$ cat src/rtl/hazard_forward_unit_pkg.sv
// Shared encodings for the hazard/forwarding unit: ALU operand source selects
// and the multi-cycle tracker state.
package hazard_forward_unit_pkg;

  typedef enum logic [1:0] {
    FWD_NONE  = 2'b00,
    FWD_MEMWB = 2'b01,
    FWD_EXMEM = 2'b10
  } fwd_e;

  typedef enum logic [1:0] {
    MC_IDLE = 2'b00,
    MC_BUSY = 2'b01,
    MC_DONE = 2'b10
  } mc_state_e;

endpackage

$ cat src/rtl/hazard_forward_unit_mc_tracker.sv
// Tracks a multi-cycle (mul/div) op occupying EX: occupancy FSM, residency
// counter, latched destination register and a sticky overrun flag.
module mc_tracker
  import hazard_forward_unit_pkg::*;
#(
  parameter int REG_ADDR_W = 5,
  parameter int MC_LATENCY = 4
) (
  input  logic                  clk,
  input  logic                  rst,
  input  logic                  mc_start,
  input  logic [REG_ADDR_W-1:0] idex_rd,
  output logic [REG_ADDR_W-1:0] mc_rd,
  output logic                  mc_busy,
  output logic                  mc_done,
  output logic                  mc_overrun
);

  localparam int CNT_W = $clog2(MC_LATENCY);
  localparam logic [CNT_W-1:0] CNT_LOAD = CNT_W'(MC_LATENCY - 2);

  mc_state_e        state, state_nxt;
  logic [CNT_W-1:0] cnt;

  always_ff @(posedge clk or posedge rst) begin
    if (rst) state <= MC_IDLE;
    else     state <= state_nxt;
  end

  // BUSY holds for CNT_LOAD+1 cycles, i.e. MC_LATENCY-1; a new start in BUSY is dropped.
  always_comb begin
    state_nxt = state;
    case (state)
      MC_IDLE: if (mc_start) state_nxt = MC_BUSY;
      MC_BUSY: if (cnt == '0) state_nxt = MC_DONE;
      MC_DONE: state_nxt = mc_start ? MC_BUSY : MC_IDLE;
      default: state_nxt = MC_IDLE;
    endcase
  end

  always_comb begin
    mc_busy = (state == MC_BUSY);
    mc_done = (state == MC_DONE);
  end

  always_ff @(posedge clk or posedge rst) begin
    if (rst) begin
      cnt        <= '0;
      mc_rd      <= '0;
      mc_overrun <= 1'b0;
    end else begin
      if (state != MC_BUSY && mc_start) begin
        cnt   <= CNT_LOAD;
        mc_rd <= idex_rd;
      end else if (state == MC_BUSY && cnt != '0) begin
        cnt <= cnt - 1'b1;
      end
      if (state == MC_BUSY && mc_start) mc_overrun <= 1'b1;
    end
  end

endmodule

$ cat src/rtl/hazard_forward_unit.sv
// Pipeline hazard unit: EX operand forwarding, load-use and multi-cycle
// dependency stalls, and branch flush of IF/ID.
module hazard_forward_unit
  import hazard_forward_unit_pkg::*;
#(
  parameter int REG_ADDR_W = 5,
  parameter int MC_LATENCY = 4
) (
  input  logic                  clk,
  input  logic                  rst,
  input  logic [REG_ADDR_W-1:0] ifid_rs,
  input  logic [REG_ADDR_W-1:0] ifid_rt,
  input  logic [REG_ADDR_W-1:0] idex_rs,
  input  logic [REG_ADDR_W-1:0] idex_rt,
  input  logic [REG_ADDR_W-1:0] idex_rd,
  input  logic                  idex_wr,
  input  logic                  idex_memread,
  input  logic [REG_ADDR_W-1:0] exmem_rd,
  input  logic                  exmem_wr,
  input  logic [REG_ADDR_W-1:0] memwb_rd,
  input  logic                  memwb_wr,
  input  logic                  mc_start,
  input  logic                  branch_taken,
  output logic [1:0]            fwd_a,
  output logic [1:0]            fwd_b,
  output logic                  stall,
  output logic                  bubble,
  output logic                  flush_ifid,
  output logic                  mc_busy,
  output logic                  mc_done,
  output logic                  mc_overrun
);

  logic [REG_ADDR_W-1:0] mc_rd;
  logic                  load_use, mc_hazard;

  // The younger producer (EX/MEM) wins over MEM/WB; r0 never forwards.
  function automatic logic [1:0] fwd_sel(
    input logic [REG_ADDR_W-1:0] src,
    input logic [REG_ADDR_W-1:0] em_rd,
    input logic                  em_wr,
    input logic [REG_ADDR_W-1:0] mw_rd,
    input logic                  mw_wr
  );
    if (em_wr && em_rd != '0 && em_rd == src)      return FWD_EXMEM;
    else if (mw_wr && mw_rd != '0 && mw_rd == src) return FWD_MEMWB;
    else                                           return FWD_NONE;
  endfunction

  mc_tracker #(
    .REG_ADDR_W (REG_ADDR_W),
    .MC_LATENCY (MC_LATENCY)
  ) u_mc (
    .clk        (clk),
    .rst        (rst),
    .mc_start   (mc_start),
    .idex_rd    (idex_rd),
    .mc_rd      (mc_rd),
    .mc_busy    (mc_busy),
    .mc_done    (mc_done),
    .mc_overrun (mc_overrun)
  );

  always_comb begin
    fwd_a = fwd_sel(idex_rs, exmem_rd, exmem_wr, memwb_rd, memwb_wr);
    fwd_b = fwd_sel(idex_rt, exmem_rd, exmem_wr, memwb_rd, memwb_wr);
  end

  // A taken branch squashes IF/ID, so holding it would be pointless; the
  // bubble is still needed to keep the stalled consumer out of EX.
  always_comb begin
    load_use   = idex_memread && idex_wr && idex_rd != '0 &&
                 (idex_rd == ifid_rs || idex_rd == ifid_rt);
    mc_hazard  = mc_busy && mc_rd != '0 &&
                 (mc_rd == ifid_rs || mc_rd == ifid_rt);
    bubble     = load_use || mc_hazard;
    stall      = bubble && !branch_taken;
    flush_ifid = branch_taken;
  end

endmodule

$ cat config.mk
export PLATFORM = asap7
export DESIGN_NAME = hazard_forward_unit
export DESIGN_NICKNAME = d
export VERILOG_FILES = /design/src/rtl/hazard_forward_unit_pkg.sv /design/src/rtl/hazard_forward_unit_mc_tracker.sv /design/src/rtl/hazard_forward_unit.sv
export SDC_FILE = /design/constraint.sdc
export NUM_CORES = 1
export LEC_CHECK = 0
export ABC_AREA = 1
export BUFFER_PORTS_ARGS = -buffer_cell BUFx2_ASAP7_75t_R
export CORE_MARGIN = 1.2
export CORE_UTILIZATION = 27
export CORNER = WC
export CTS_CLUSTER_DIAMETER = 8
export DETAILED_ROUTE_END_ITERATION = 7
export PLACE_DENSITY = 0.47
export REMOVE_ABC_BUFFERS = 1
export SLEW_MARGIN = 0
export SYNTH_ARGS = -nofsm -noshare
export SYNTH_HDL_FRONTEND = slang
export SYNTH_SLANG_ARGS = --single-unit
$ cat constraint.sdc
# times in ps, capacitances in fF
create_clock -name clk -period 390 [get_ports clk]
set_input_delay 78 -clock clk [delete_from_list [all_inputs] [get_ports clk]]
set_output_delay 78 -clock clk [all_outputs]
set_load 3 [all_outputs]
==> results by stage, run 1 <==
Power:
- The final total power is 0.000183 W.
- For this design the static power due to leakage is 238 nW.
- The maximum vdd ir drop is between 1500 and 2000 uV.
- For this design the ratio of total power to cell area is 7630 nW/um^2.

CTS:
- Buffers inserted during clock tree synthesis total 3.
- The clock drives 10 sinks.
- The clock-pin slew of the registers on the worst-case setup and hold paths is between 30 and 40 ps.
- The root buffer cell chosen for the clock tree is BUFx2.
- For the worst-skew pair, the clock arrives at the later sink with an insertion delay of 58 ps.
- The H-tree depth reported by CTS is 1.
- Counting along the longest clock path gives a buffer depth of 2.
- The clock tree from TritonCTS is done.

Route:
- Before antenna repair, the detailed router went through 2 iterations.
- For this run, design rule violations remaining after detail routing come to 0.
- The violation count after the first detailed-routing iteration is 5.
- The final routed wirelength across all metal layers is 389 um.
- The post-detailed-route count of antenna-violating nets is 0.
- The mean number of vias per cell is 5.23.
- The total number of vias is between 1,000 and 1,500.
- The average wire per standard cell is 1.54 um.

Synth:
- The synthesized netlist contains 28 unique library cells.
- The most used flip-flop cell after synthesis is DFFASRHQNx1.
- After synthesis the cells add up to between 15 and 20 um^2.
- The share of the Yosys chip area taken by registers is 21.4%.
- Averaged over all synthesized cells, the footprint is ~0.14 um^2.
- By area the synthesized netlist is led by DFFASRHQNx1 21%, XNOR2x2 20%, XOR2x2 16%.
- The synthesized design spends more area on one cell type than any other, namely DFFASRHQNx1.
- The total number of yosys warnings is 1.
- The commonest cells after synthesis are 22 x XNOR2x2, 18 x XOR2x2, 13 x NAND2x1.
- XNOR2x2 is the most common cell in the netlist.
- Counting every instance in the synthesized netlist gives 126.
- The async set-or-reset flop fraction in the synthesized netlist is 100%.
- The top cell type by area accounts for 21.4% of the synthesized area.
- The post-synthesis register bit count is 10.

Timing:
- Adding up every negative setup slack in the final design gives -80.8 ps.
- The number of hold violations in the final report is 0.
- For the pin with the worst max-slew slack, the measured transition is 128 ps.
- Setup repair after global routing could not meet its margin everywhere.
- After layout, the worst path uses 111% of the clock period.
- Setup violations remaining at the end of the flow were counted as 2.
- Static timing analysis puts the maximum clock frequency at 2.32 GHz.
- The number of slew-limit violations in the final report is 0.
- The shortest clock period the worst path allows after layout is 431 ps.
- Setup slack on the critical path of the routed design comes to -41.1 ps.
- The tightest hold path in the finished design has a slack of 45.0 ps.
- Headroom to the max-slew limit came out at 60.0%.
- The worst setup skew after layout is 4.08 ps.

Setup path:
- For the worst setup path, the data required time is approximately 310 ps.
- STA classifies the critical path endpoint as an output pin.
- STA classifies the critical path startpoint as a flip-flop.
- The top fanout value on the critical path is 4.
- The endpoint arrival time on the critical path is about 350 ps.
- The setup check on the worst reg-to-reg path leaves a slack of 94 ps.
- The worst setup path is of the flip-flop to output pin kind.

Cells and area:
- The layout net count is 238.
- The finished layout holds 252 standard cells, fillers aside.
- After routing the design area is 24.0 um^2.
- The share of final-layout standard cells stronger than drive strength 1 is 61.9%.
- Compared with the post-synthesis result, the final layout area differs by 35.7%.
- The number of antenna diodes in the final layout is 0.

Status:
- The run finished, with violations left.
- The checks that failed: setup timing.

Place:
- Routability-driven placement finished with a final weighted congestion of ~0.53.
- Once placement completed, the tool counted placed cells totaling 246.
- The count of buffers from port buffering is 52.
- The post-detailed-placement cell area is between 20 and 25 um^2.
- After legalization and detailed placement, the total HPWL measured 350 um.

GRT:
- Summed over all layers, the global routing overflow is 0.
- The first global-routing pass estimated about 610 um of wire.
- The largest net degree at the start of global routing is 13.
- The via count of the first global-routing pass came to 1,367.
- The total global-route track usage is 4.30%.

Job:
- The max capacitance violation total is 0.

Die:
- The initial utilization of the core area, before any placement, comes to 28.1%.
- The height of the die is around 10 um.
- The overall die width is 10.5 um.
- The floorplan step defined a die boundary enclosing 110 um^2.
- 53 I/O pins were placed.
- The row count is 29.
- The core area is 63.0 um^2.

Hold path:
- The type of the worst min-delay path is primary input to async pin.
## what timing repair did
| item | CTS | global route |
|---|---|---|
| setup buffers | 1 | 1 |
| cloned | 0 | 0 |
| setup endpoints to repair | 2 | 3 |
| pin swaps | 5 | 9 |
| hold buffers | 0 | 0 |
| gates resized for setup | 2 | 1 |
## flip-flops by register name, summed over array words and instances (netlist names)
name	cells
u_mc.mc_overrun	1
u_mc.cnt	2
u_mc.state	2
u_mc.mc_rd	5
## area by class of cell
cell class	instances	area, um^2
Timing Repair Buffer	59	4.34
Tie cell	10	0.437
Tap cell	58	1.69
Multi-Input combinational cell	103	12.9
Fill cell	337	39.0
Inverter	8	0.408
Sequential cell	10	3.79
Clock buffer	4	0.394
## cells by family (layout without fill, tap and decap cells)
kind of cell           after synthesis  in the layout  synth area share, %
flip-flops                          10             10                 21.4
buffers and inverters               12             71                 5.19
other                                1             10                0.247
AND/OR/NAND/NOR                     47             47                 27.1
XOR/XNOR                            40             40                 36.2
AO/OA/AOI/OAI                       16             16                 9.80
## layout by cell type (no fill, tap or decap), types with 6 or more instances in the layout
| cell type | instances |
|---|---|
| NAND2x1 | 13 |
| TIEHIx1 | 10 |
| XOR2x2 | 18 |
| OA21x2 | 7 |
| BUFx2 | 59 |
| DFFASRHQNx1 | 10 |
| NOR2x1 | 9 |
| XNOR2x2 | 22 |
| AND3x1 | 8 |
| INVx1 | 6 |
## worst paths after layout
path                       cells past startpoint                          end                         from
max                                            6                        stall    u_mc.mc_rd[3]$_DFFE_PP0P_
min                                            2    u_mc.mc_rd[4]$_DFFE_PP0P_                          rst
max reg2reg                                    6      u_mc.cnt[1]$_DFFE_PP0P_    u_mc.state[1]$_DFFE_PP0P_
min reg2reg                                    2  u_mc.mc_overrun$_DFFE_PP0P_  u_mc.mc_overrun$_DFFE_PP0P_
max in group asynchronous                      2    u_mc.mc_rd[1]$_DFFE_PP0P_                          rst
min in group clk                               2  u_mc.mc_overrun$_DFFE_PP0P_                     mc_start
## worst max-delay path, cell delays in order (launching register included)
cell and delay, ps:
DFFASRHQNx1 116, XOR2x2 52, NAND2x1 21, NOR2x1 23
OAI21x1 29, AOI21x1 18, BUFx3 34
## report_power, final
group | total (W) | switching (W) | internal [W]
Combinational | 0.000111 | 0.0000491 | 0.0000618
Sequential | 0.0000513 | 0.0000118 | 0.0000395
Clock | 0.0000209 | 0.00000809 | 0.0000128
Total | 0.000183 | 0.0000689 | 0.000114
## per-stage QoR
| stage | util, % | worst slack, ps |
|---|---|---|
| final | 38.1 | -41.1 |
| after floorplan | - | 42.2 |
| after detailed placement | 37.2 | 10.1 |
| after global routing | 38.1 | -56.4 |
| after global placement | 37.2 | 6.47 |
| after CTS | 38.0 | -48.1 |
## routing by layer
layer / part of all wire [%] / vias to the layer above / wire length [um] / GRT usage, %
M4: 5.4 / 39 / 21 / 1.24
M5: 11 / 0 / 43 / 2.92
M2: 40 / 684 / 155 / 8.90
M7: 0 / - / 0 / 0
M3: 43 / 66 / 169 / 8.03
M1: - / 528 / - / -
M6: 0 / 0 / 0 / 0
No activity file was read; power rests on OpenSTA's default activity.
==> run 2, diff against run 1 <==
CORE_ASPECT_RATIO = 0.6   (was default)
SLEW_MARGIN = default   (was 0)
==> run 2 against run 1 <==
  * The run still ends with setup timing unresolved
  * Sequential share of layout area is 0.35 points higher
  * Sequential cell count stayed put
  * Critical path depth stayed put
  * Worst hold slack better by 4.3 ps
  * Die area is 1.2% higher
  * Routed wire length is 5.4% higher
  * Non-clock buffer count is 1 higher
  * Largest power group unchanged
==> results by stage, run 2 (same netlist as run 1, synthesis figures left out) <==
CTS:
- The insertion delay of the later-clocked pin in the worst-skew pair came to 58 ps (about the same).
- The cts-stage hold buffer count is 0 (unchanged).
- The sink count of the clock tree came to 10 (unchanged).
- The clock-pin slew of the registers on the worst-case setup and hold paths is 30 ps (was 31 ps).
- The worst-case clock buffer depth is 2 (unchanged).
- The number of buffers created by CTS is 3 (unchanged).
- The H-tree depth reported by CTS is 1 (unchanged).
- The clock tree from TritonCTS is done (unchanged).
- The root cell of the clock tree is BUFx2 (unchanged).

Die:
- The core area is 61.6 um^2 (was 63.0 um^2).
- The number of top-level pins is 53 (unchanged).
- The height of the die is 8.67 um (was 10.5 um).
- The overall die width came to 12.9 um (was 10.5 um).
- The row count was 22 (was 29).
- The overall die area is 111 um^2 (was 110 um^2).
- The initial cell density of the core was 28.7% (was 28.1%).

Setup path:
- The type of the worst setup path is flip-flop to output pin (unchanged).
- The endpoint arrival time on the critical path is 364 ps (was 353 ps).
- The data required time at the worst endpoint is 312 ps (about the same).
- The launching element type of the critical path is a flip-flop (unchanged).
- The kind of end point of the critical path was an output pin (unchanged).
- The top fanout value on the critical path is 3 (was 4).

Route:
- The average wire per standard cell came to 1.72 um (was 1.54 um).
- The mean number of vias per cell was 5.50 (was 5.23).
- The final routed wirelength across all metal layers was 410 um (was 389 um).
- The routed wire length on M4 was 30 um (was 21 um).
- The violation count after the first detailed-routing iteration is 1 (was 5).
- The routed wire length on M3 is 163 um (was 169 um).
- The count of unresolved DRC violations after routing is 0 (unchanged).
- The total iterations of the first detailed-routing run is 2 (unchanged).
- The M2 routed wirelength after detailed routing is 186 um (was 155 um).
- The post-detailed-route count of antenna-violating nets is 0 (unchanged).
- The total number of vias is 1,310 (was 1,317).

GRT:
- The wire length of the first global-routing pass was 656 um (was 608 um).
- The total global-route track usage is 4.61% (was 4.30%).
- The largest net degree at the start of global routing is 13 (unchanged).
- The total grt overflow is 0 (unchanged).
- The via count of the first global-routing pass is 1,343 (was 1,367).

Timing:
- RSZ-0062 raised after global routing: yes (unchanged).
- The number of endpoints failing setup at the final stage is 2 (unchanged).
- The shortest clock period the worst path allows after layout is 442 ps (was 431 ps).
- The remaining max-slew budget at the tightest pin is 56.9% (was 60.0%).
- The worst setup skew after layout is 3.94 ps (was 4.08 ps).
- The setup slack of the critical path after layout is -52.0 ps (was -41.1 ps).
- The top achievable clock speed is 2.26 GHz (was 2.32 GHz).
- The actual slew at the worst max-slew pin is 138 ps (was 128 ps).
- The share of the clock period used by the worst path came to 113% (was 111%).
- The number of hold violations in the final report came to 0 (unchanged).
- The number of slew-limit violations in the final report is 0 (unchanged).

Cells and area:
- The share of final-layout standard cells stronger than drive strength 1 is 61.9% (unchanged).
- Most used cells in the layout excluding fill and tap cells: 61 x BUFx2, 22 x XNOR2x2, 18 x XOR2x2 (was 59 x BUFx2, 22 x XNOR2x2, 18 x XOR2x2).
- The area growth from synthesis to layout came to 32.7% (was 35.7%).
- The flip-flop count of the largest register after layout is 5 (unchanged).
- The final design utilization is 38.1% (about the same).
- The sequential cell area in the final layout was 3.79 um^2 (unchanged).
- The most common cell after layout, fill and taps aside is BUFx2 (unchanged).
- The fill cell total of the finished layout is 335 (was 337).
- The area used by multi-input combinational logic came to 12.9 um^2 (unchanged).
- The finished layout cell area came to 23.5 um^2 (was 24.0 um^2).
- Registers with the highest flip-flop counts: u_mc.mc_rd x5, u_mc.cnt x2, u_mc.state x2 (unchanged).
- The register with the most flip-flops is u_mc.mc_rd (unchanged).
- The final instance count without filler cells is 238 (was 252).
- The layout net count was 239 (was 238).
- The number of antenna cells inserted is 0 (unchanged).

Power:
- The power share of the combinational group was 62.8% (was 60.6%).
- The internal power summed over all cells was 0.000108 W (was 0.000114 W).
- The leakage dissipation is 235 nW (was 238 nW).
- The part of the power in registers is 29.4% (was 28.0%).
- The relative contribution of the clock network to total power is 7.9% (was 11.4%).
- The switching power of the nets is 0.0000691 W (was 0.0000689 W).
- The power per standard cell area was 7550 nW/um^2 (was 7630 nW/um^2).
- The maximum vdd ir drop came to 3140 uV (was 1510 uV).
- The fraction of power spent switching nets was 39.0% (was 37.6%).

Place:
- The post-detailed-placement cell area is 22.9 um^2 (was 23.4 um^2).
- The global placement routability congestion is 0.564 (was 0.534).
- The number of placed instances, taps included was 231 (was 246).
- The placed wire-length estimate after detailed placement is 370 um (was 350 um).
- The count of buffers from port buffering is 52 (unchanged).

Status:
- Result of the run: complete, but fails checks (unchanged).
- Violated checks: setup timing (unchanged).

Job:
- The max capacitance violation total is 0 (unchanged).

Hold path:
- The type of the worst min-delay path is primary input to async pin (unchanged).
run 2: cell count changes in the layout (fill, tap and decap cells not counted):
cell / before / now
BUFx8: 1 / 0
BUFx3: 3 / 2
BUFx2: 59 / 61
run 2: worst paths after layout:
kind,start,end,slack (ps),cells past startpoint
max in group asynchronous,rst,u_mc.mc_rd[4]$_DFFE_PP0P_,308,2
max reg2reg,u_mc.state[1]$_DFFE_PP0P_,u_mc.cnt[1]$_DFFE_PP0P_,90,6
min reg2reg,u_mc.mc_overrun$_DFFE_PP0P_,u_mc.mc_overrun$_DFFE_PP0P_,98,2
min,rst,u_mc.mc_rd[1]$_DFFE_PP0P_,49,2
max,u_mc.mc_rd[1]$_DFFE_PP0P_,stall,-52,6
min in group clk,mc_start,u_mc.mc_overrun$_DFFE_PP0P_,55,2
run 2: timing repair:
item                                    in CTS  in global routing
endpoints found under the setup margin       2                  3
pin swaps                                    5                  2
setup buffers                                3                  1
gates resized for setup                      2                  0
run 2: per-layer routing:
metal | up-vias | global-route usage [%] | share of wire, %
M1 | 529 | - | -
M4 | 32 | 1.67 | 7.3
M2 | 672 | 11.0 | 45
M5 | 0 | 2.22 | 7.3
M7 | - | 0 | 0
M6 | 0 | 0 | 0
M3 | 77 | 7.72 | 40
run 2: cell type report:
class | count | share of cell area (%)
multi-input cells | 103 | 55.1
repair buffers | 60 | 18.7
flip-flops and latches | 10 | 16.1
well taps | 44 | 5.46
tie cells | 10 | 1.86
inverters | 8 | 1.74
clock buffers | 3 | 0.931
run 2: critical path, cell delays in order (launching register included):
cell         delay, ps
DFFASRHQNx1        115
XOR2x2              53
NAND3x1             27
NOR2x1              23
OAI21x1             31
AOI21x1             21
BUFx3               35
run 2: power groups by stage:
stage	clock, W	sequential, W	combinational, W
after floorplan	0	0.0000527	0.0000807
after global placement	0	0.0000534	0.000105
after detailed placement	0	0.0000538	0.000106
after CTS	0.0000141	0.0000526	0.000110
after global routing	0.0000149	0.0000531	0.000117
final	0.0000139	0.0000521	0.000111
run 2: metrics by stage:
stage / setup slack [ps] / setup TNS [ps] / total power, W / hold slack [ps]
CTS: -54.4 / -104 / 0.000177 / 51.9
detailed placement: 2.49 / 0 / 0.000159 / 98.5
finish: -52.0 / -99.4 / 0.000177 / 49.3
global placement: 3.97 / 0 / 0.000159 / 98.4
global route: -65.8 / -132 / 0.000185 / 51.2
floorplan: 42.2 / 0 / 0.000133 / 82.6
